--- src/rtl/lisp_io_pkg.sv ---
`default_nettype none
// ============================================================================
//  Module      : lisp_io_pkg
//  Description : Shared definitions for the LISP core I/O register block:
//                register indices, STATUS bit positions, UART FSM states
//                and a helper that packs the STATUS word.
//  Revision    : 1.0 - initial release
// ============================================================================
package lisp_io_pkg;

   // Register map indices
   localparam logic [6:0] C_REG_LED     = 7'd0;
   localparam logic [6:0] C_REG_STATUS  = 7'd1;
   localparam logic [6:0] C_REG_TX_DATA = 7'd2;
   localparam logic [6:0] C_REG_RX_DATA = 7'd3;
   localparam logic [6:0] C_REG_CYCLE   = 7'd4;

   // STATUS bit positions
   localparam int C_STAT_TX_NOT_FULL  = 0;
   localparam int C_STAT_RX_NOT_EMPTY = 1;
   localparam int C_STAT_RX_OVERRUN   = 2;
   localparam int C_STAT_TX_BUSY      = 3;

   // Common state encoding for the TX and RX serial state machines
   typedef enum logic [1:0] {
      UART_IDLE  = 2'd0,
      UART_START = 2'd1,
      UART_DATA  = 2'd2,
      UART_STOP  = 2'd3
   } uart_state_e;

   function automatic logic [15:0] status_word(
      input logic tx_not_full,
      input logic rx_not_empty,
      input logic rx_overrun,
      input logic tx_busy
   );
      logic [15:0] w;
      w                      = '0;
      w[C_STAT_TX_NOT_FULL]  = tx_not_full;
      w[C_STAT_RX_NOT_EMPTY] = rx_not_empty;
      w[C_STAT_RX_OVERRUN]   = rx_overrun;
      w[C_STAT_TX_BUSY]      = tx_busy;
      return w;
   endfunction

endpackage
`default_nettype wire

--- src/rtl/io_fifo.sv ---
`default_nettype none
// ============================================================================
//  Module      : io_fifo
//  Description : Small synchronous FIFO with show-ahead head output.
//                A push and a pop in the same cycle both take effect; a push
//                while full is accepted only if a pop frees the slot in the
//                same cycle, otherwise it is dropped. A pop while empty is
//                ignored. DEPTH must be a power of two, at least 2.
//  Ports       : clk_i   - clock
//                rst_i   - asynchronous active-high reset (empties FIFO)
//                push_i  - write data_i into the tail
//                data_i  - write data
//                pop_i   - discard the head entry
//                full_o  - DEPTH entries held
//                empty_o - no entries held
//                head_o  - oldest entry (valid when !empty_o)
//  Revision    : 1.0 - initial release
// ============================================================================
module io_fifo #(
   parameter int DEPTH = 4,
   parameter int WIDTH = 8
) (
   input  logic             clk_i,
   input  logic             rst_i,
   input  logic             push_i,
   input  logic [WIDTH-1:0] data_i,
   input  logic             pop_i,
   output logic             full_o,
   output logic             empty_o,
   output logic [WIDTH-1:0] head_o
);

   localparam int         AW      = (DEPTH > 1) ? $clog2(DEPTH) : 1;
   localparam logic [AW:0] C_DEPTH = (AW + 1)'(DEPTH);

   logic [WIDTH-1:0] mem_q [DEPTH];
   logic [AW-1:0]    wr_ptr_q;
   logic [AW-1:0]    rd_ptr_q;
   logic [AW:0]      count_q;

   logic w_do_pop;
   logic w_do_push;

   assign full_o    = (count_q == C_DEPTH);
   assign empty_o   = (count_q == '0);
   assign head_o    = mem_q[rd_ptr_q];
   assign w_do_pop  = pop_i && !empty_o;
   assign w_do_push = push_i && (!full_o || w_do_pop);

   always_ff @(posedge clk_i or posedge rst_i) begin
      if (rst_i) begin
         wr_ptr_q <= '0;
         rd_ptr_q <= '0;
         count_q  <= '0;
      end else begin
         if (w_do_push) wr_ptr_q <= wr_ptr_q + 1'b1;
         if (w_do_pop)  rd_ptr_q <= rd_ptr_q + 1'b1;
         case ({w_do_push, w_do_pop})
            2'b10:   count_q <= count_q + 1'b1;
            2'b01:   count_q <= count_q - 1'b1;
            default: count_q <= count_q;
         endcase
      end
   end

   // Storage needs no reset: occupancy is tracked by the pointers
   always_ff @(posedge clk_i) begin
      if (w_do_push) mem_q[wr_ptr_q] <= data_i;
   end

endmodule
`default_nettype wire

--- src/rtl/lisp_io_registers.sv ---
`default_nettype none
// ============================================================================
//  Module      : lisp_io_registers
//  Description : Memory-mapped I/O register block for the LISP core: LED
//                register, STATUS, UART transmit/receive data (8N1, each
//                direction buffered by an io_fifo) and a free-running cycle
//                counter. Read data is registered one cycle after the strobe.
//  Ports       : clk                  - sole clock, rising edge
//                reset                - asynchronous active-high reset
//                register_index       - register select
//                register_read        - bus access strobe (also high on writes)
//                register_write       - write strobe
//                register_write_value - write data
//                register_read_value  - registered read data
//                uart_tx              - serial out, idle high
//                uart_rx              - serial in, asynchronous to clk
//                led                  - LED register contents
//  Revision    : 1.0 - initial release
// ============================================================================
module lisp_io_registers
   import lisp_io_pkg::*;
#(
   parameter int CLKS_PER_BIT = 16,
   parameter int FIFO_DEPTH   = 4
) (
   input  logic        clk,
   input  logic        reset,
   input  logic [6:0]  register_index,
   input  logic        register_read,
   input  logic        register_write,
   input  logic [15:0] register_write_value,
   output logic [15:0] register_read_value,
   output logic        uart_tx,
   input  logic        uart_rx,
   output logic [15:0] led
);

   localparam int                CNT_W      = $clog2(CLKS_PER_BIT);
   localparam logic [CNT_W-1:0]  C_BIT_LAST = CNT_W'(CLKS_PER_BIT - 1);
   localparam logic [CNT_W-1:0]  C_HALF_BIT = CNT_W'(CLKS_PER_BIT / 2 - 1);

   // ---------------------------------------------------------------- state
   logic [15:0] led_q, led_d;
   logic [15:0] rdata_q, rdata_d;
   logic [15:0] cycle_q, cycle_d;
   logic        rx_overrun_q, rx_overrun_d;

   logic        rx_meta_q, rx_sync_q, rx_prev_q;

   uart_state_e      tx_state_q;
   logic [CNT_W-1:0] tx_cnt_q;
   logic [2:0]       tx_bit_q;
   logic [7:0]       tx_shift_q;
   logic             tx_line_q;

   uart_state_e      rx_state_q;
   logic [CNT_W-1:0] rx_cnt_q;
   logic [2:0]       rx_bit_q;
   logic [7:0]       rx_shift_q;
   logic             rx_push_q;

   // ---------------------------------------------------------------- wires
   logic        w_pure_read;
   logic        w_wr_led;
   logic        w_wr_tx;
   logic        w_rd_status;
   logic        w_rd_rx;
   logic        w_tx_full, w_tx_empty, w_tx_pop, w_tx_busy;
   logic [7:0]  w_tx_head;
   logic        w_rx_full, w_rx_empty, w_rx_pop;
   logic [7:0]  w_rx_head;
   logic        w_overrun_set;
   logic [15:0] w_read_mux;

   // Read side effects apply only when the access is not also a write
   assign w_pure_read = register_read && !register_write;
   assign w_wr_led    = register_write && (register_index == C_REG_LED);
   assign w_wr_tx     = register_write && (register_index == C_REG_TX_DATA);
   assign w_rd_status = w_pure_read && (register_index == C_REG_STATUS);
   assign w_rd_rx     = w_pure_read && (register_index == C_REG_RX_DATA);
   assign w_rx_pop    = w_rd_rx && !w_rx_empty;

   // TX takes a byte when idle, or at the end of a stop bit so that queued
   // bytes follow each other with no idle gap
   assign w_tx_pop  = !w_tx_empty &&
                      ((tx_state_q == UART_IDLE) ||
                       ((tx_state_q == UART_STOP) && (tx_cnt_q == C_BIT_LAST)));
   assign w_tx_busy = (tx_state_q != UART_IDLE);

   // A received byte that finds no room (and no slot freed by a read this
   // cycle) is lost and flagged
   assign w_overrun_set = rx_push_q && w_rx_full && !w_rx_pop;

   // ---------------------------------------------------------------- FIFOs
   io_fifo #(.DEPTH(FIFO_DEPTH), .WIDTH(8)) u_tx_fifo (
      .clk_i   (clk),
      .rst_i   (reset),
      .push_i  (w_wr_tx),
      .data_i  (register_write_value[7:0]),
      .pop_i   (w_tx_pop),
      .full_o  (w_tx_full),
      .empty_o (w_tx_empty),
      .head_o  (w_tx_head)
   );

   io_fifo #(.DEPTH(FIFO_DEPTH), .WIDTH(8)) u_rx_fifo (
      .clk_i   (clk),
      .rst_i   (reset),
      .push_i  (rx_push_q),
      .data_i  (rx_shift_q),
      .pop_i   (w_rx_pop),
      .full_o  (w_rx_full),
      .empty_o (w_rx_empty),
      .head_o  (w_rx_head)
   );

   // ---------------------------------------------------------------- read mux
   always_comb begin
      w_read_mux = '0;
      case (register_index)
         C_REG_LED:     w_read_mux = led_q;
         C_REG_STATUS:  w_read_mux = status_word(!w_tx_full, !w_rx_empty,
                                                 rx_overrun_q, w_tx_busy);
         C_REG_RX_DATA: w_read_mux = {8'h00, (w_rx_empty ? 8'h00 : w_rx_head)};
         C_REG_CYCLE:   w_read_mux = cycle_q;
         default:       w_read_mux = '0;
      endcase
   end

   // ---------------------------------------------------------------- registers
   always_comb begin
      led_d        = led_q;
      rdata_d      = rdata_q;
      cycle_d      = cycle_q + 16'd1;
      rx_overrun_d = rx_overrun_q;
      if (w_wr_led)      led_d        = register_write_value;
      if (register_read) rdata_d      = w_read_mux;
      if (w_rd_status)   rx_overrun_d = 1'b0;
      if (w_overrun_set) rx_overrun_d = 1'b1;   // a new overrun beats the clear
   end

   always_ff @(posedge clk or posedge reset) begin
      if (reset) begin
         led_q        <= '0;
         rdata_q      <= '0;
         cycle_q      <= '0;
         rx_overrun_q <= 1'b0;
         rx_meta_q    <= 1'b1;
         rx_sync_q    <= 1'b1;
         rx_prev_q    <= 1'b1;
      end else begin
         led_q        <= led_d;
         rdata_q      <= rdata_d;
         cycle_q      <= cycle_d;
         rx_overrun_q <= rx_overrun_d;
         rx_meta_q    <= uart_rx;
         rx_sync_q    <= rx_meta_q;
         rx_prev_q    <= rx_sync_q;
      end
   end

   // ---------------------------------------------------------------- TX FSM
   always_ff @(posedge clk or posedge reset) begin
      if (reset) begin
         tx_state_q <= UART_IDLE;
         tx_cnt_q   <= '0;
         tx_bit_q   <= '0;
         tx_shift_q <= '0;
         tx_line_q  <= 1'b1;
      end else begin
         case (tx_state_q)
            UART_IDLE: begin
               tx_cnt_q <= '0;
               if (!w_tx_empty) begin
                  tx_state_q <= UART_START;
                  tx_shift_q <= w_tx_head;
                  tx_line_q  <= 1'b0;
               end
            end
            UART_START: begin
               if (tx_cnt_q == C_BIT_LAST) begin
                  tx_state_q <= UART_DATA;
                  tx_cnt_q   <= '0;
                  tx_bit_q   <= '0;
                  tx_line_q  <= tx_shift_q[0];
               end else begin
                  tx_cnt_q <= tx_cnt_q + 1'b1;
               end
            end
            UART_DATA: begin
               if (tx_cnt_q == C_BIT_LAST) begin
                  tx_cnt_q <= '0;
                  if (tx_bit_q == 3'd7) begin
                     tx_state_q <= UART_STOP;
                     tx_line_q  <= 1'b1;
                  end else begin
                     tx_bit_q   <= tx_bit_q + 1'b1;
                     tx_shift_q <= {1'b0, tx_shift_q[7:1]};
                     tx_line_q  <= tx_shift_q[1];
                  end
               end else begin
                  tx_cnt_q <= tx_cnt_q + 1'b1;
               end
            end
            UART_STOP: begin
               if (tx_cnt_q == C_BIT_LAST) begin
                  tx_cnt_q <= '0;
                  if (!w_tx_empty) begin
                     tx_state_q <= UART_START;
                     tx_shift_q <= w_tx_head;
                     tx_line_q  <= 1'b0;
                  end else begin
                     tx_state_q <= UART_IDLE;
                  end
               end else begin
                  tx_cnt_q <= tx_cnt_q + 1'b1;
               end
            end
            default: begin
               tx_state_q <= UART_IDLE;
               tx_line_q  <= 1'b1;
            end
         endcase
      end
   end

   // ---------------------------------------------------------------- RX FSM
   // Bit timing is measured from the detected falling edge; the start bit
   // is checked at its middle and every later sample is one bit further on.
   always_ff @(posedge clk or posedge reset) begin
      if (reset) begin
         rx_state_q <= UART_IDLE;
         rx_cnt_q   <= '0;
         rx_bit_q   <= '0;
         rx_shift_q <= '0;
         rx_push_q  <= 1'b0;
      end else begin
         rx_push_q <= 1'b0;
         case (rx_state_q)
            UART_IDLE: begin
               rx_cnt_q <= '0;
               if (rx_prev_q && !rx_sync_q) rx_state_q <= UART_START;
            end
            UART_START: begin
               if (rx_cnt_q == C_HALF_BIT) begin
                  rx_cnt_q <= '0;
                  rx_bit_q <= '0;
                  // A line already back high was a glitch, not a start bit
                  rx_state_q <= rx_sync_q ? UART_IDLE : UART_DATA;
               end else begin
                  rx_cnt_q <= rx_cnt_q + 1'b1;
               end
            end
            UART_DATA: begin
               if (rx_cnt_q == C_BIT_LAST) begin
                  rx_cnt_q   <= '0;
                  rx_shift_q <= {rx_sync_q, rx_shift_q[7:1]};
                  if (rx_bit_q == 3'd7) rx_state_q <= UART_STOP;
                  else                  rx_bit_q   <= rx_bit_q + 1'b1;
               end else begin
                  rx_cnt_q <= rx_cnt_q + 1'b1;
               end
            end
            UART_STOP: begin
               if (rx_cnt_q == C_BIT_LAST) begin
                  rx_cnt_q   <= '0;
                  rx_state_q <= UART_IDLE;
                  // Framing error (stop bit low) drops the byte
                  rx_push_q  <= rx_sync_q;
               end else begin
                  rx_cnt_q <= rx_cnt_q + 1'b1;
               end
            end
            default: rx_state_q <= UART_IDLE;
         endcase
      end
   end

   // ---------------------------------------------------------------- outputs
   assign register_read_value = rdata_q;
   assign uart_tx             = tx_line_q;
   assign led                 = led_q;

endmodule
`default_nettype wire

--- config.mk ---
export PLATFORM = asap7
export DESIGN_NAME = lisp_io_registers
export DESIGN_NICKNAME = d
export VERILOG_FILES = /design/src/rtl/lisp_io_pkg.sv /design/src/rtl/io_fifo.sv /design/src/rtl/lisp_io_registers.sv
export SDC_FILE = /design/constraint.sdc
export NUM_CORES = 1
export LEC_CHECK = 0
export BUFFER_PORTS_ARGS = -buffer_cell BUFx2_ASAP7_75t_R
export CAP_MARGIN = 20
export CORE_MARGIN = 2.5
export CORE_UTILIZATION = 45
export CORNER = TC
export DETAILED_ROUTE_END_ITERATION = 10
export PLACE_DENSITY_LB_ADDON = 0.12
export SLEW_MARGIN = 20
export SYNTH_ARGS = -nofsm -noshare
export SYNTH_HDL_FRONTEND = slang
export SYNTH_SLANG_ARGS = --single-unit
--- constraint.sdc ---
# times in ps, capacitances in fF
create_clock -name clk -period 1130 [get_ports clk]
set_input_delay 169.5 -clock clk [delete_from_list [all_inputs] [get_ports clk]]
set_output_delay 169.5 -clock clk [all_outputs]
set_load 2 [all_outputs]
Yosys cells after proc, flatten, opt, wreduce, memory -nomap -nowiden
Memories as Yosys holds them, arrays and structs flattened.
Index checks and enable logic that the tools add are counted.

storage, ports and cells
  output and inout bits = 33
  input bits = 28
  memory bits (writable) = 64
  logic and storage cells = 167
  memories = 2
  register bits after elaboration = 102

memory list
  memory           words  bits a word  rd ports  clocked after Yosys merged registers in  write ports  line           source
  u_rx_fifo.mem_q  4      8            1         0                                        1            io_fifo.sv:36  logic [WIDTH-1:0] mem_q [DEPTH];
  u_tx_fifo.mem_q  4      8            1         0                                        1            io_fifo.sv:36

cells by class
  equal/unequal tests = 33
  multiplexer cells = 50
  reductions and logical operators = 46
  $add $sub $neg = 13

operators by type and width
  kind                                                             count
  16-bit one-hot mux with 4 select lines                           1
  8-bit 2-to-1 mux                                                 5
  3-bit one-hot mux with 2 select lines                            4
  8-bit one-hot mux with 3 select lines                            1
  2-bit 2-to-1 mux                                                 11
  2-bit != test, second input constant                             11
  3-bit 2-to-1 mux                                                 6
  16-bit by 1-bit adder with 16-bit output, second input constant  1
  2-bit one-hot mux with 4 select lines                            2
  1-bit logical AND                                                15
  7-bit by 2-bit == test with 1-bit output, second input constant  2
  1-bit 2-to-1 mux                                                 14
  3-bit by 1-bit adder with 3-bit output, second input constant    4
  2-bit == test, second input constant                             6
  3-bit == test, second input constant                             4
  4-bit 2-to-1 mux                                                 3
  4-bit one-hot mux with 3 select lines                            1
  4-bit AND reduction                                              3
  2-bit nonzero test                                               6
  5-bit AND reduction                                              2
  2-bit by 1-bit adder with 2-bit output, second input constant    4
  4-bit by 1-bit adder with 4-bit output, second input constant    2
  2-bit by 1-bit == test with 1-bit output, second input constant  4
  4-bit == test, second input constant                             2
  17 further kinds                                                 28

Logic depth before layout (Yosys ltp)
Gate-level depths: netlist of run 1.

  word-level depth = 9
  mapped depth = 8

Cells and area by module
Synthesis of run 1 repeated with hierarchy kept, for this count alone.

unflattened totals
  cells, all modules = 887
  area total of the unflattened synthesis = 124.192 sq um

modules (own cells, without submodules)
  module                instances  cells each  seq. area each (sq um)  area an instance (sq um)
  lisp_io_registers     1          447         33.359                  66.601
  io_fifo at u_tx_fifo  1          220         11.985                  28.810
  io_fifo at u_rx_fifo  1          220         11.985                  28.781

Least setup slack after synthesis of run 1
No wires, ideal clock.

  path type = input -> register
  from = in register_index[1]
  to = reg rdata_q[8] (netlist: register_read_value[8])
  stages on the path = 6
  data required time = 1104.6 ps
  library setup time = 25.4 ps
  buffers on the path = 1
  arrival = 382.8 ps
  slack = 721.8 ps
  path through = OR4x1 -> OR4x1 -> BUFx2 -> OR2x2 -> OA211x2 -> AOI21x1

between the ends
  word-level cells in the longest chain between the ends = 2
  elaborated cells on any way between the ends = 5
  those cells by class = eq/ne: 3; mux: 1; reduce/logical: 1

RTL lines
  element                                                                 line                      source
  start, declared                                                         lisp_io_registers.sv:28   input logic [6:0] register_index,
  7-bit by 3-bit == test with 1-bit output, or another cell as far along  lisp_io_registers.sv:120  case (register_index)
  16-bit one-hot mux with 4 select lines *                                lisp_io_registers.sv:120
  end signal, assigned                                                    lisp_io_registers.sv:153  rdata_q <= rdata_d;
  end, declared                                                           lisp_io_registers.sv:44   logic [15:0] rdata_q, rdata_d;

Every way passes the cells marked *; elsewhere a longest branch is shown, timed or not.
A chain may end at the register's enable or synchronous reset.

Final worst setup path of run 1
  from = in register_index[0]
  to = reg u_rx_fifo.wr_ptr_q[1]

between the ends
  word-level cells in the longest chain between the ends = 6

RTL lines
  element                                   line                     source
  7-bit by 2-bit == test with 1-bit output  lisp_io_registers.sv:80  assign w_rd_rx = w_pure_read && (register_index == C_REG_RX_DATA);
  1-bit logical AND                         lisp_io_registers.sv:80
  1-bit logical AND                         lisp_io_registers.sv:81  assign w_rx_pop = w_rd_rx && !w_rx_empty;
  1-bit logical AND                         io_fifo.sv:47            assign w_do_pop = pop_i && !empty_o;
  1-bit logical OR                          io_fifo.sv:48            assign w_do_push = push_i && (!full_o || w_do_pop);
  1-bit logical AND                         io_fifo.sv:48
  end signal, assigned                      io_fifo.sv:56            if (w_do_push) wr_ptr_q <= wr_ptr_q + 1'b1;
  end, declared                             io_fifo.sv:37            logic [AW-1:0] wr_ptr_q;

Every way passes these cells.

==> results of run 1 <==
## metal layers
layer | GRT usage [%] | wire length, µm | vias up
M7 | 0 | 0 | -
M6 | 0 | 0 | 0
M5 | 1.611 | 64 | 0
M4 | 1.589 | 143 | 63
M3 | 12.31 | 1155 | 272
M2 | 14.46 | 940 | 4311
M1 | - | - | 3003
## kinds of logic after synthesis
logic type                synth area share (%)
and+or+nand+nor                          21.08
other                                  0.03672
buffers and inverters                    6.084
DFF                                      48.13
xor gates and xnor gates                 3.770
AOI/OAI and AO/OA                        20.90
## layout by cell type, fill, tap and decap left out, types with 2 or more instances in the layout
cell type	netlist	final
BUFx3	0	2
OR4x1	13	13
XNOR2x2	13	13
NOR2x1	34	34
OAI22x1	8	8
NAND2x1	77	77
AND4x1	3	3
AOI211x1	2	2
BUFx6f	0	4
OR2x2	19	19
INVx5	0	4
AND2x2	34	34
XOR2x2	15	15
AOI22x1	9	9
OR5x1	4	4
BUFx10	0	16
AND5x1	2	2
NOR3x1	2	2
OA21x2	44	44
BUFx2	40	60
TIEHIx1	1	102
AO21x1	45	45
CKINVDCx5p33	0	3
AND3x1	55	55
INVx1	99	98
AO221x1	3	3
OR3x1	34	34
AOI21x1	44	44
OA211x2	45	45
CKINVDCx6p67	0	2
DFFHQNx1	64	64
DFFASRHQNx1	102	102
NAND3x1	2	2
OAI21x1	16	16
INVx6	0	3
## synthesized netlist by cell type
cell type | number | area, µm²
DFFASRHQNx1 | 102 | 38.67
INVx1 | 99 | 4.330
NAND2x1 | 77 | 6.736
DFFHQNx1 | 64 | 18.66
AND3x1 | 55 | 4.811
AO21x1 | 45 | 3.937
OA211x2 | 45 | 5.249
AOI21x1 | 44 | 5.132
OA21x2 | 44 | 4.491
BUFx2 | 40 | 2.916
AND2x2 | 34 | 2.974
NOR2x1 | 34 | 2.974
OR3x1 | 34 | 2.974
OR2x2 | 19 | 1.662
OAI21x1 | 16 | 1.866
XOR2x2 | 15 | 2.406
OR4x1 | 13 | 1.327
XNOR2x2 | 13 | 2.085
AOI22x1 | 9 | 1.312
OAI22x1 | 8 | 1.166
OR5x1 | 4 | 0.4666
AND4x1 | 3 | 0.3062
AO221x1 | 3 | 0.4374
AND5x1 | 2 | 0.2333
AOI211x1 | 2 | 0.3499
NAND3x1 | 2 | 0.3208
NOR3x1 | 2 | 0.3208
AO211x2 | 1 | 0.2333
AO22x1 | 1 | 0.1312
AO31x2 | 1 | 0.2333
AOI221x1 | 1 | 0.2041
OA22x2 | 1 | 0.1458
TIEHIx1 | 1 | 0.04374
## through the flow
step / total power [mW] / setup slack, ps / instances
final: 0.3687 / 662.4 / 1111
after global routing: 0.3800 / 652.6 / 1111
after CTS: 0.3715 / 669.4 / 1111
after detailed placement: 0.2224 / 585.0 / 1079
after global placement: 0.2221 / 590.3 / 1075
after floorplan: 0.2132 / 566.4 / 935
## power by group through the flow
stage / Sequential [mW] / Clock, mW / Combinational, mW
after floorplan: 0.172 / 0 / 0.0410
after CTS: 0.173 / 0.153 / 0.0456
after global placement: 0.177 / 0 / 0.0450
final: 0.172 / 0.151 / 0.0452
after detailed placement: 0.177 / 0 / 0.0454
after global routing: 0.173 / 0.159 / 0.0480
## cell type report
| class | count | share of cell area [%] |
|---|---|---|
| clock buffers | 18 | 2.617 |
| multi-input cells | 528 | 40.24 |
| well taps | 118 | 2.541 |
| clock inverters | 14 | 1.960 |
| repair buffers | 66 | 3.790 |
| flip-flops and latches | 166 | 42.34 |
| tie cells | 102 | 3.295 |
| inverters | 99 | 3.220 |
## flip-flops by register name (all words and copies together), names as in the netlist, 4 cells and up
name                 count
rx_cnt_q                 4
rx_shift_q               8
u_tx_fifo.mem_q         32
register_read_value     16
tx_cnt_q                 4
cycle_q                 16
tx_shift_q               8
u_rx_fifo.mem_q         32
led                     16
## worst max-delay path: cells and delay by family
family | cells | cell delay (ps)
compound gates | 1 | 106
buf+inv | 1 | 32
simple gates | 3 | 209
## how the worst min path moves through the flow
stage / end / cells past startpoint
final: u_rx_fifo.mem_q[2][6] / 1
after global routing: u_rx_fifo.mem_q[2][6] / 1
after CTS: u_rx_fifo.mem_q[2][6] / 1
after detailed placement: u_rx_fifo.mem_q[2][6] / 1
after global placement: u_rx_fifo.mem_q[2][4] / 1
after floorplan: rx_sync_q / 1
==> flow_summary.yaml, run 1 <==
critical_path:
  cp.required_ps: 1190
  arrival_ps: 527
  path_cells: "BUFx2 > AND5x1 > AO21x1 > NAND2x1 > AND2x2"
  critPathCapture: "u_rx_fifo.wr_ptr_q[1]"
  critPathKind: "input port to flop"
  startpoint: "register_index[0]"
  critPathMaxStageDelay_ps: 106
  crit_path_start_kind: "input port"
  r2r_start: "u_rx_fifo.count_q[2]"
  crit_fanout: 30
  ff2ff_path_depth: 5
  crit_slowest_cell: "AO21x1"
  regToRegEndpoint: "u_rx_fifo.wr_ptr_q[0]"
  rrSetupSlack_ps: 673
  endpoint_kind: "flop"
pwr:
  cellLeakagePower_nw: 112.1
  seq_power_share_pct: 46.8
  clkPwrFrac_pct: 41.0
  swShare_pct: 30.73
  p_per_area_nw_per_um2: 2723
  p_int_mw: 0.2553
  combinationalPowerShare_pct: 12.2
  p_sw_mw: 0.1133
  ir_worst_vdd_mv: 1.279
cells_and_area:
  fin_util_pct: 52.47
  area_delta_synth_final_pct: 13.69
  finalInstanceArea_um2: 135.4
  n_antenna_cell: 0
  fill_cells: 1391
  regArea_um2: 57.33
  fin_nets: 1008
  drive_above_1_share_pct: 27.39
  multi_input_area_um2: 54.49
floorplanning:
  dieHeight_um: 21.27
  core_um2: 258.1
  die_w_um: 21.27
  start_util_pct: 46.15
  io_pins: 61
  rows: 59
  die_area_um2: 452.3
clocking:
  tritoncts: "done"
  clock_latency_ps: 87
  hold_buffers: 0
  root_buffer: "BUFx4"
  clock-sinks: 166
  post-cts-setup-buffers: 0
  cts_buffers: 17
  htree_levels: 4
  clkTransAtPathRegs_ps: 17
  cts_resized: 0
  cts_buffer_depth: 2
synthesis:
  ys_ff_latch: 166
  yosysWarnings: 1
  synth_area_um2: 119.1
  yosysSeqAreaShare_pct: 48.13
  netlist_instances: 834
  ys_types: 33
  avgSynthCellArea_um2: 0.1428
detailed_routing:
  vias: 7649
  vias_per_cell: 6.885
  dr.pass1.iters: 3
  routedWlPerCell_um: 2.075
  drt_iter0_drc: 239
  drc: 0
  wl_um: 2305
  drtAntennaViolNets: 0
timing:
  finalHoldViolations: 0
  fmaxAchievable_mhz: 2139
  rsz0062_at_grt: "false"
  finalCritPeriodShare_pct: 41.38
  fin_crit_ps: 467.6
  whs_ps: 51.95
  drv_slew: 0
  setup_viol: 0
  worst_pin_slew_ps: 220.3
  clock_skew_ps: 7.019
  setup-tns-final_ps: 0
  relSlewSlack_pct: 31.15
grt:
  grt_pass1_wl_um: 3671
  grt_max_degree: 65
  gr-total-overflow: 0
  grtUsageTotal_pct: 6.166
  grt_pass1_vias: 6852
placed_design:
  port_buffers: 60
  finalWeightedCongestion: 0.5289
  hpwl_um: 1679
  place_area_um2: 129.2
min_path:
  hold_start: "u_rx_fifo.mem_q[2][6]"
  min_path_type: "flop to flop"
run_status:
  status: "completed"
flow_run:
  drv_cap: 0
Note: power is estimated with default switching activity, not from simulation.
==> inputs of run 2 (changes only) <==
Settings changed: ABC_AREA from default to 1.
Clock period 1130 ps to 424 ps, I/O delays scaled along.
==> flow_summary.yaml, run 2 <==
clocking:
  cts_buffer_depth: 2
  cts_buffers: 17
  hold_buffers: 11
  cts_resized: 0
  clkTransAtPathRegs_ps: 17
  htree_levels: 4
  tritoncts: "done"
  post-cts-setup-buffers: 0
  root_buffer: "BUFx4"
  clock_latency_ps: 87
  clock-sinks: 166
run_status:
  status: "completed"
critical_path:
  ff2ff_path_depth: 7
  cpMostUsedCell: "OAI21x1"
  cp_num_buf_inv: 1
  arrival_ps: 393
  endpoint_kind: "flop"
  rrSetupSlack_ps: 94
  cp_top_family: "compound AO/OA/AOI/OAI gates"
  crit_cells: 7
  critPathMaxStageDelay_ps: 76
  critPathKind: "flop to flop"
  crit_path_start_kind: "flop"
  path_cells: "AND2x2 > AO21x1 > NOR2x2 > OA21x2 > BUFx6f > OAI21x1 > OAI21x1"
  cp.required_ps: 486
  crit_fanout: 67
  crit_slowest_cell: "DFFASRHQNx1"
floorplanning:
  start_util_pct: 46.02
  die_area_um2: 486.8
  dieHeight_um: 22.06
  rows: 62
  io_pins: 61
  die_w_um: 22.06
  core_um2: 284.7
cells_and_area:
  drive_above_1_share_pct: 20.97
  fill_cells: 1550
  fin_util_pct: 51.73
  multi_input_area_um2: 62.20
  area_delta_synth_final_pct: 12.39
  fin_nets: 1126
  layout_commonest_cell: "INVx1"
  layout_common_cells: "INVx1, AO21x1, NAND2x1, DFFASRHQNx1, TIEHIx1"
  largest_registers: "u_rx_fifo.mem_q: 32 flops, u_tx_fifo.mem_q: 32 flops"
  final_cells: 1235
  regArea_um2: 57.33
  n_antenna_cell: 0
detailed_routing:
  drt_iter0_drc: 109
  drtAntennaViolNets: 0
  vias_per_cell: 6.479
  dr.pass1.iters: 4
  vias: 8001
  drc: 0
  routedWlPerCell_um: 1.932
  wl_um: 2386
synthesis:
  yosys.area_share.xor_xnor_pct: 3.560
  ys_top_cells_by_count: "INVx1, AO21x1, NAND2x1, DFFASRHQNx1, NOR2x1"
  synth_comb_area_leader: "simple AND/OR/NAND/NOR gates"
  ys.flop_type: "DFFASRHQNx1"
  postSynth.asyncResetShare_pct: 61.45
  synth_compound_area_share_pct: 20.48
  yosysWarnings: 1
  ys_types: 37
  synthAdderAreaFrac_pct: 0
  avgSynthCellArea_um2: 0.1400
  synth_top_area_cell: "DFFASRHQNx1"
  yosysMostFrequentCell: "INVx1"
  netlist_instances: 936
  synth_area_um2: 131.0
  netlist.area_leader.share_pct: 29.51
  yosysSeqAreaShare_pct: 43.75
  ys_ff_latch: 166
  synth.area.top_cells: "DFFASRHQNx1, DFFHQNx1, AO21x1"
  synth-simple-area-share_pct: 23.42
pwr:
  p_int_mw: 0.8797
  clkPwrFrac_pct: 36.5
  swShare_pct: 32.75
  seq_power_share_pct: 39.8
  cellLeakagePower_nw: 117.2
  p_sw_mw: 0.4284
  p_per_area_nw_per_um2: 8882
  ir_worst_vdd_mv: 4.497
  combinationalPowerShare_pct: 23.7
  power_mw: 1.308
timing:
  relSlewSlack_pct: 44.02
  finalHoldViolations: 0
  whs_ps: 10.79
  setup-tns-final_ps: 0
  rsz0062_at_grt: "false"
  fin_crit_ps: 330.2
  worst_pin_slew_ps: 179.1
  finalCritPeriodShare_pct: 77.87
  setup_viol: 0
  drv_slew: 0
  clock_skew_ps: 6.457
  fmaxAchievable_mhz: 3029
placed_design:
  finalWeightedCongestion: 0.5155
  dp.cells: 1192
  hpwl_um: 1751
  port_buffers: 60
min_path:
  min_path_cells: 3
  min_path_type: "input port to flop"
grt:
  grt_pass1_vias: 7238
  grt_pass1_wl_um: 3824
  gr-total-overflow: 0
  grt_max_degree: 68
  grtUsageTotal_pct: 6.132
flow_run:
  drv_cap: 0
==> run 2: changes by cell type after synthesis, sizes merged, moves of 11 or more <==
cell   delta
AO21     +65
NAND2    +54
OAI21    +53
INV      +49
NOR2     +45
OA211    -45
AND3     -39
NAND3    +38
OR3      -30
AOI21    -21
AND2     -19
OR2      -17
OR4      -11
==> run 2: cell type report <==
class	count	area share [%]
Timing Repair Buffer	84	4.365
Clock buffer	24	3.742
Tap cell	124	2.455
Multi-Input combinational cell	579	42.23
Tie cell	102	3.029
Sequential cell	166	38.92
Clock inverter	8	0.8216
Inverter	148	4.435
==> run 2: final timing paths <==
kind,from,end
setup / recovery,u_rx_fifo.count_q[0],u_rx_fifo.wr_ptr_q[1]
max in group asynchronous,reset,rx_sync_q
hold reg to reg,rx_meta_q,rx_sync_q
min in group asynchronous,reset,tx_shift_q[4]
setup reg to reg,u_rx_fifo.count_q[0],u_rx_fifo.wr_ptr_q[1]
hold / removal,uart_rx,rx_meta_q
==> run 2: power groups by stage <==
stage                     combinational, mW  sequential, mW  clock [mW]
after detailed placement              0.311           0.533           0
after CTS                             0.314           0.521       0.484
after floorplan                       0.289           0.524           0
final                                 0.310           0.521       0.477
after global routing                  0.330           0.525       0.498
after global placement                0.308           0.533           0
==> run 2: cells by family after synthesis <==
kind of cell,Yosys count
and+or+nand+nor,293
AOI/OAI and AO/OA,257
buffers and inverters,190
DFF,166
xor gates and xnor gates,29
other,1
==> run 2: tightest hold or removal path: stages <==
cell	delay [ps]
BUFx2	15
BUFx2	17
BUFx2	17
==> run 2: metal layers <==
layer,routed length [µm],track usage (%),vias to the layer above,part of all wire [%]
M5,71,1.843,0,3.0
M1,-,-,3208,-
M4,141,1.667,62,5.9
M6,0,0,0,0
M7,0,0,-,0
M2,1018,14.66,4464,43
M3,1154,11.79,267,48
==> run 2: metrics by stage <==
stage | cell area (µm²) | setup slack, ps
after floorplan | 135.5 | 145.1
after CTS | 147.3 | 98.54
after global routing | 147.3 | 80.97
after detailed placement | 139.8 | 79.86
after global placement | 139.8 | 83.58
final | 147.3 | 93.83
==> inputs of run 3 (changes only) <==
Clock period 424 ps to 280 ps, I/O delays scaled along.
==> flow_summary.yaml, run 3 (synthesized netlist as in run 2, its figures left out) <==
floorplanning:
  dieHeight_um: 22.06
  die_w_um: 22.06
  start_util_pct: 46.02
  die_area_um2: 486.8
  io_pins: 61
  rows: 62
  core_um2: 284.7
pwr:
  p_int_mw: 1.340
  p_per_area_nw_per_um2: 12710
  swShare_pct: 32.42
  power_mw: 1.984
  p_sw_mw: 0.6431
  ir_worst_vdd_mv: 7.569
  clkPwrFrac_pct: 34.6
  combinationalPowerShare_pct: 26.1
  cellLeakagePower_nw: 136.9
  seq_power_share_pct: 39.3
critical_path:
  critPathMaxStageDelay_ps: 77
  path_cells: "XOR2x1 > NOR2x2 > NAND2x2 > NAND2x2 > AND2x4 > NAND2x2 > BUFx6f > BUFx3 > OAI21x1"
  arrival_ps: 347
  endpoint_kind: "flop"
  critPathKind: "flop to flop"
  cp.required_ps: 350
  crit_slowest_cell: "DFFASRHQNx1"
  startpoint: "tx_state_q[1]"
  critPathCapture: "u_tx_fifo.mem_q[2][2]"
  r2r_start: "tx_state_q[1]"
  regToRegEndpoint: "u_tx_fifo.mem_q[2][2]"
  cpMostUsedCell: "NAND2x2"
  ff2ff_path_depth: 9
  rrSetupSlack_ps: 3
  crit_path_start_kind: "flop"
  crit_fanout: 8
detailed_routing:
  wl_m2_um: 1065
  vias_per_cell: 6.391
  wl_m4_um: 152
  drc: 0
  vias: 8475
  drtAntennaViolNets: 0
  wl_um: 2481
  routedWlPerCell_um: 1.871
  drt_iter0_drc: 103
  wl_m3_um: 1191
  dr.pass1.iters: 3
timing:
  drv_slew: 0
  worst_pin_slew_ps: 116.5
  fmaxAchievable_mhz: 3612
  setup-tns-final_ps: 0
  whs_ps: 3.964
  fin_crit_ps: 276.9
  finalCritPeriodShare_pct: 98.88
  timing.final.ws_setup_ps: 3.143
  clock_skew_ps: 6.470
  relSlewSlack_pct: 63.60
  finalHoldViolations: 0
  setup_viol: 0
  rsz0062_at_grt: "true"
cells_and_area:
  drive_above_1_share_pct: 27.37
  layout_common_cells: "INVx1, AO21x1, DFFASRHQNx1, TIEHIx1, NAND2x1"
  fin_nets: 1217
  finalInstanceArea_um2: 156.0
  multi_input_area_um2: 62.49
  layout_commonest_cell: "INVx1"
  area_delta_synth_final_pct: 19.05
  final_cells: 1326
  largest_registers: "u_rx_fifo.mem_q: 32 flops, u_tx_fifo.mem_q: 32 flops"
  n_antenna_cell: 0
  fill_cells: 1536
  regArea_um2: 57.33
  fin_util_pct: 54.79
placed_design:
  place_area_um2: 146.2
  hpwl_um: 1863
  port_buffers: 60
  finalWeightedCongestion: 0.5150
  place_ws_ps: -6.040
  dp.cells: 1257
clocking:
  htree_levels: 4
  clkTransAtPathRegs_ps: 17
  tritoncts: "done"
  root_buffer: "BUFx4"
  cts_buffer_depth: 2
  cts_buffers: 17
  clock_latency_ps: 88
  clock-sinks: 166
grt:
  gr-total-overflow: 0
  grt_pass1_vias: 7605
  grtUsageTotal_pct: 6.281
  grt_pass1_wl_um: 3933
  grt_max_degree: 45
min_path:
  min_path_type: "input port to flop"
flow_run:
  drv_cap: 0
run_status:
  status: "completed"
run 3: routing by layer:
layer,part of all wire (%),up-vias,GRT usage [%]
M1,-,3389,-
M2,43,4741,15.16
M3,48,293,12.17
M4,6.1,52,1.675
M5,2.9,0,1.629
M6,0,0,0
M7,0,-,0
run 3: how the worst min path moves through the flow:
stage | to | slack (ps) | from | depth (start not counted)
CTS | rx_meta_q | 0.6 | uart_rx | 4
floorplan | rx_meta_q | 32 | uart_rx | 0
finish | u_tx_fifo.mem_q[3][1] | 4 | register_write_value[1] | 3
detailed placement | rx_meta_q | 48 | uart_rx | 1
global placement | rx_meta_q | 48 | uart_rx | 1
global route | u_tx_fifo.mem_q[1][1] | 0.1 | register_write_value[1] | 3
run 3: critical path: cells and delay by family (launching register included):
| family | cells | cell delay, ps |
|---|---|---|
| AO/OA/AOI/OAI | 1 | 11 |
| XOR/XNOR | 1 | 39 |
| buffers and inverters | 2 | 44 |
| flip-flops | 1 | 77 |
| AND/OR/NAND/NOR | 5 | 87 |
run 3: what timing repair did:
item                                    CTS  global route
endpoints found under the setup margin   17            18
setup buffers                             6             1
pin swaps                                 5             7
hold buffers                             28             1
gates resized for setup                   3            13
gates cloned                              0             1
hold endpoints to repair                 40             1
run 3: layout make-up:
class / count / share of cell area, %
inverter: 148 / 4.187
timing repair buffer: 175 / 10.02
tap: 124 / 2.318
sequential: 166 / 36.75
tie: 102 / 2.860
multi-input combinational: 579 / 40.06
clock buffer: 25 / 3.439
clock inverter: 7 / 0.3738
run 3: power by group through the flow:
stage,sequential (mW),combinational (mW),clock (mW)
after floorplan,0.794,0.438,0
after global placement,0.798,0.511,0
after detailed placement,0.799,0.512,0
after CTS,0.781,0.521,0.697
after global routing,0.786,0.547,0.718
final,0.780,0.517,0.686
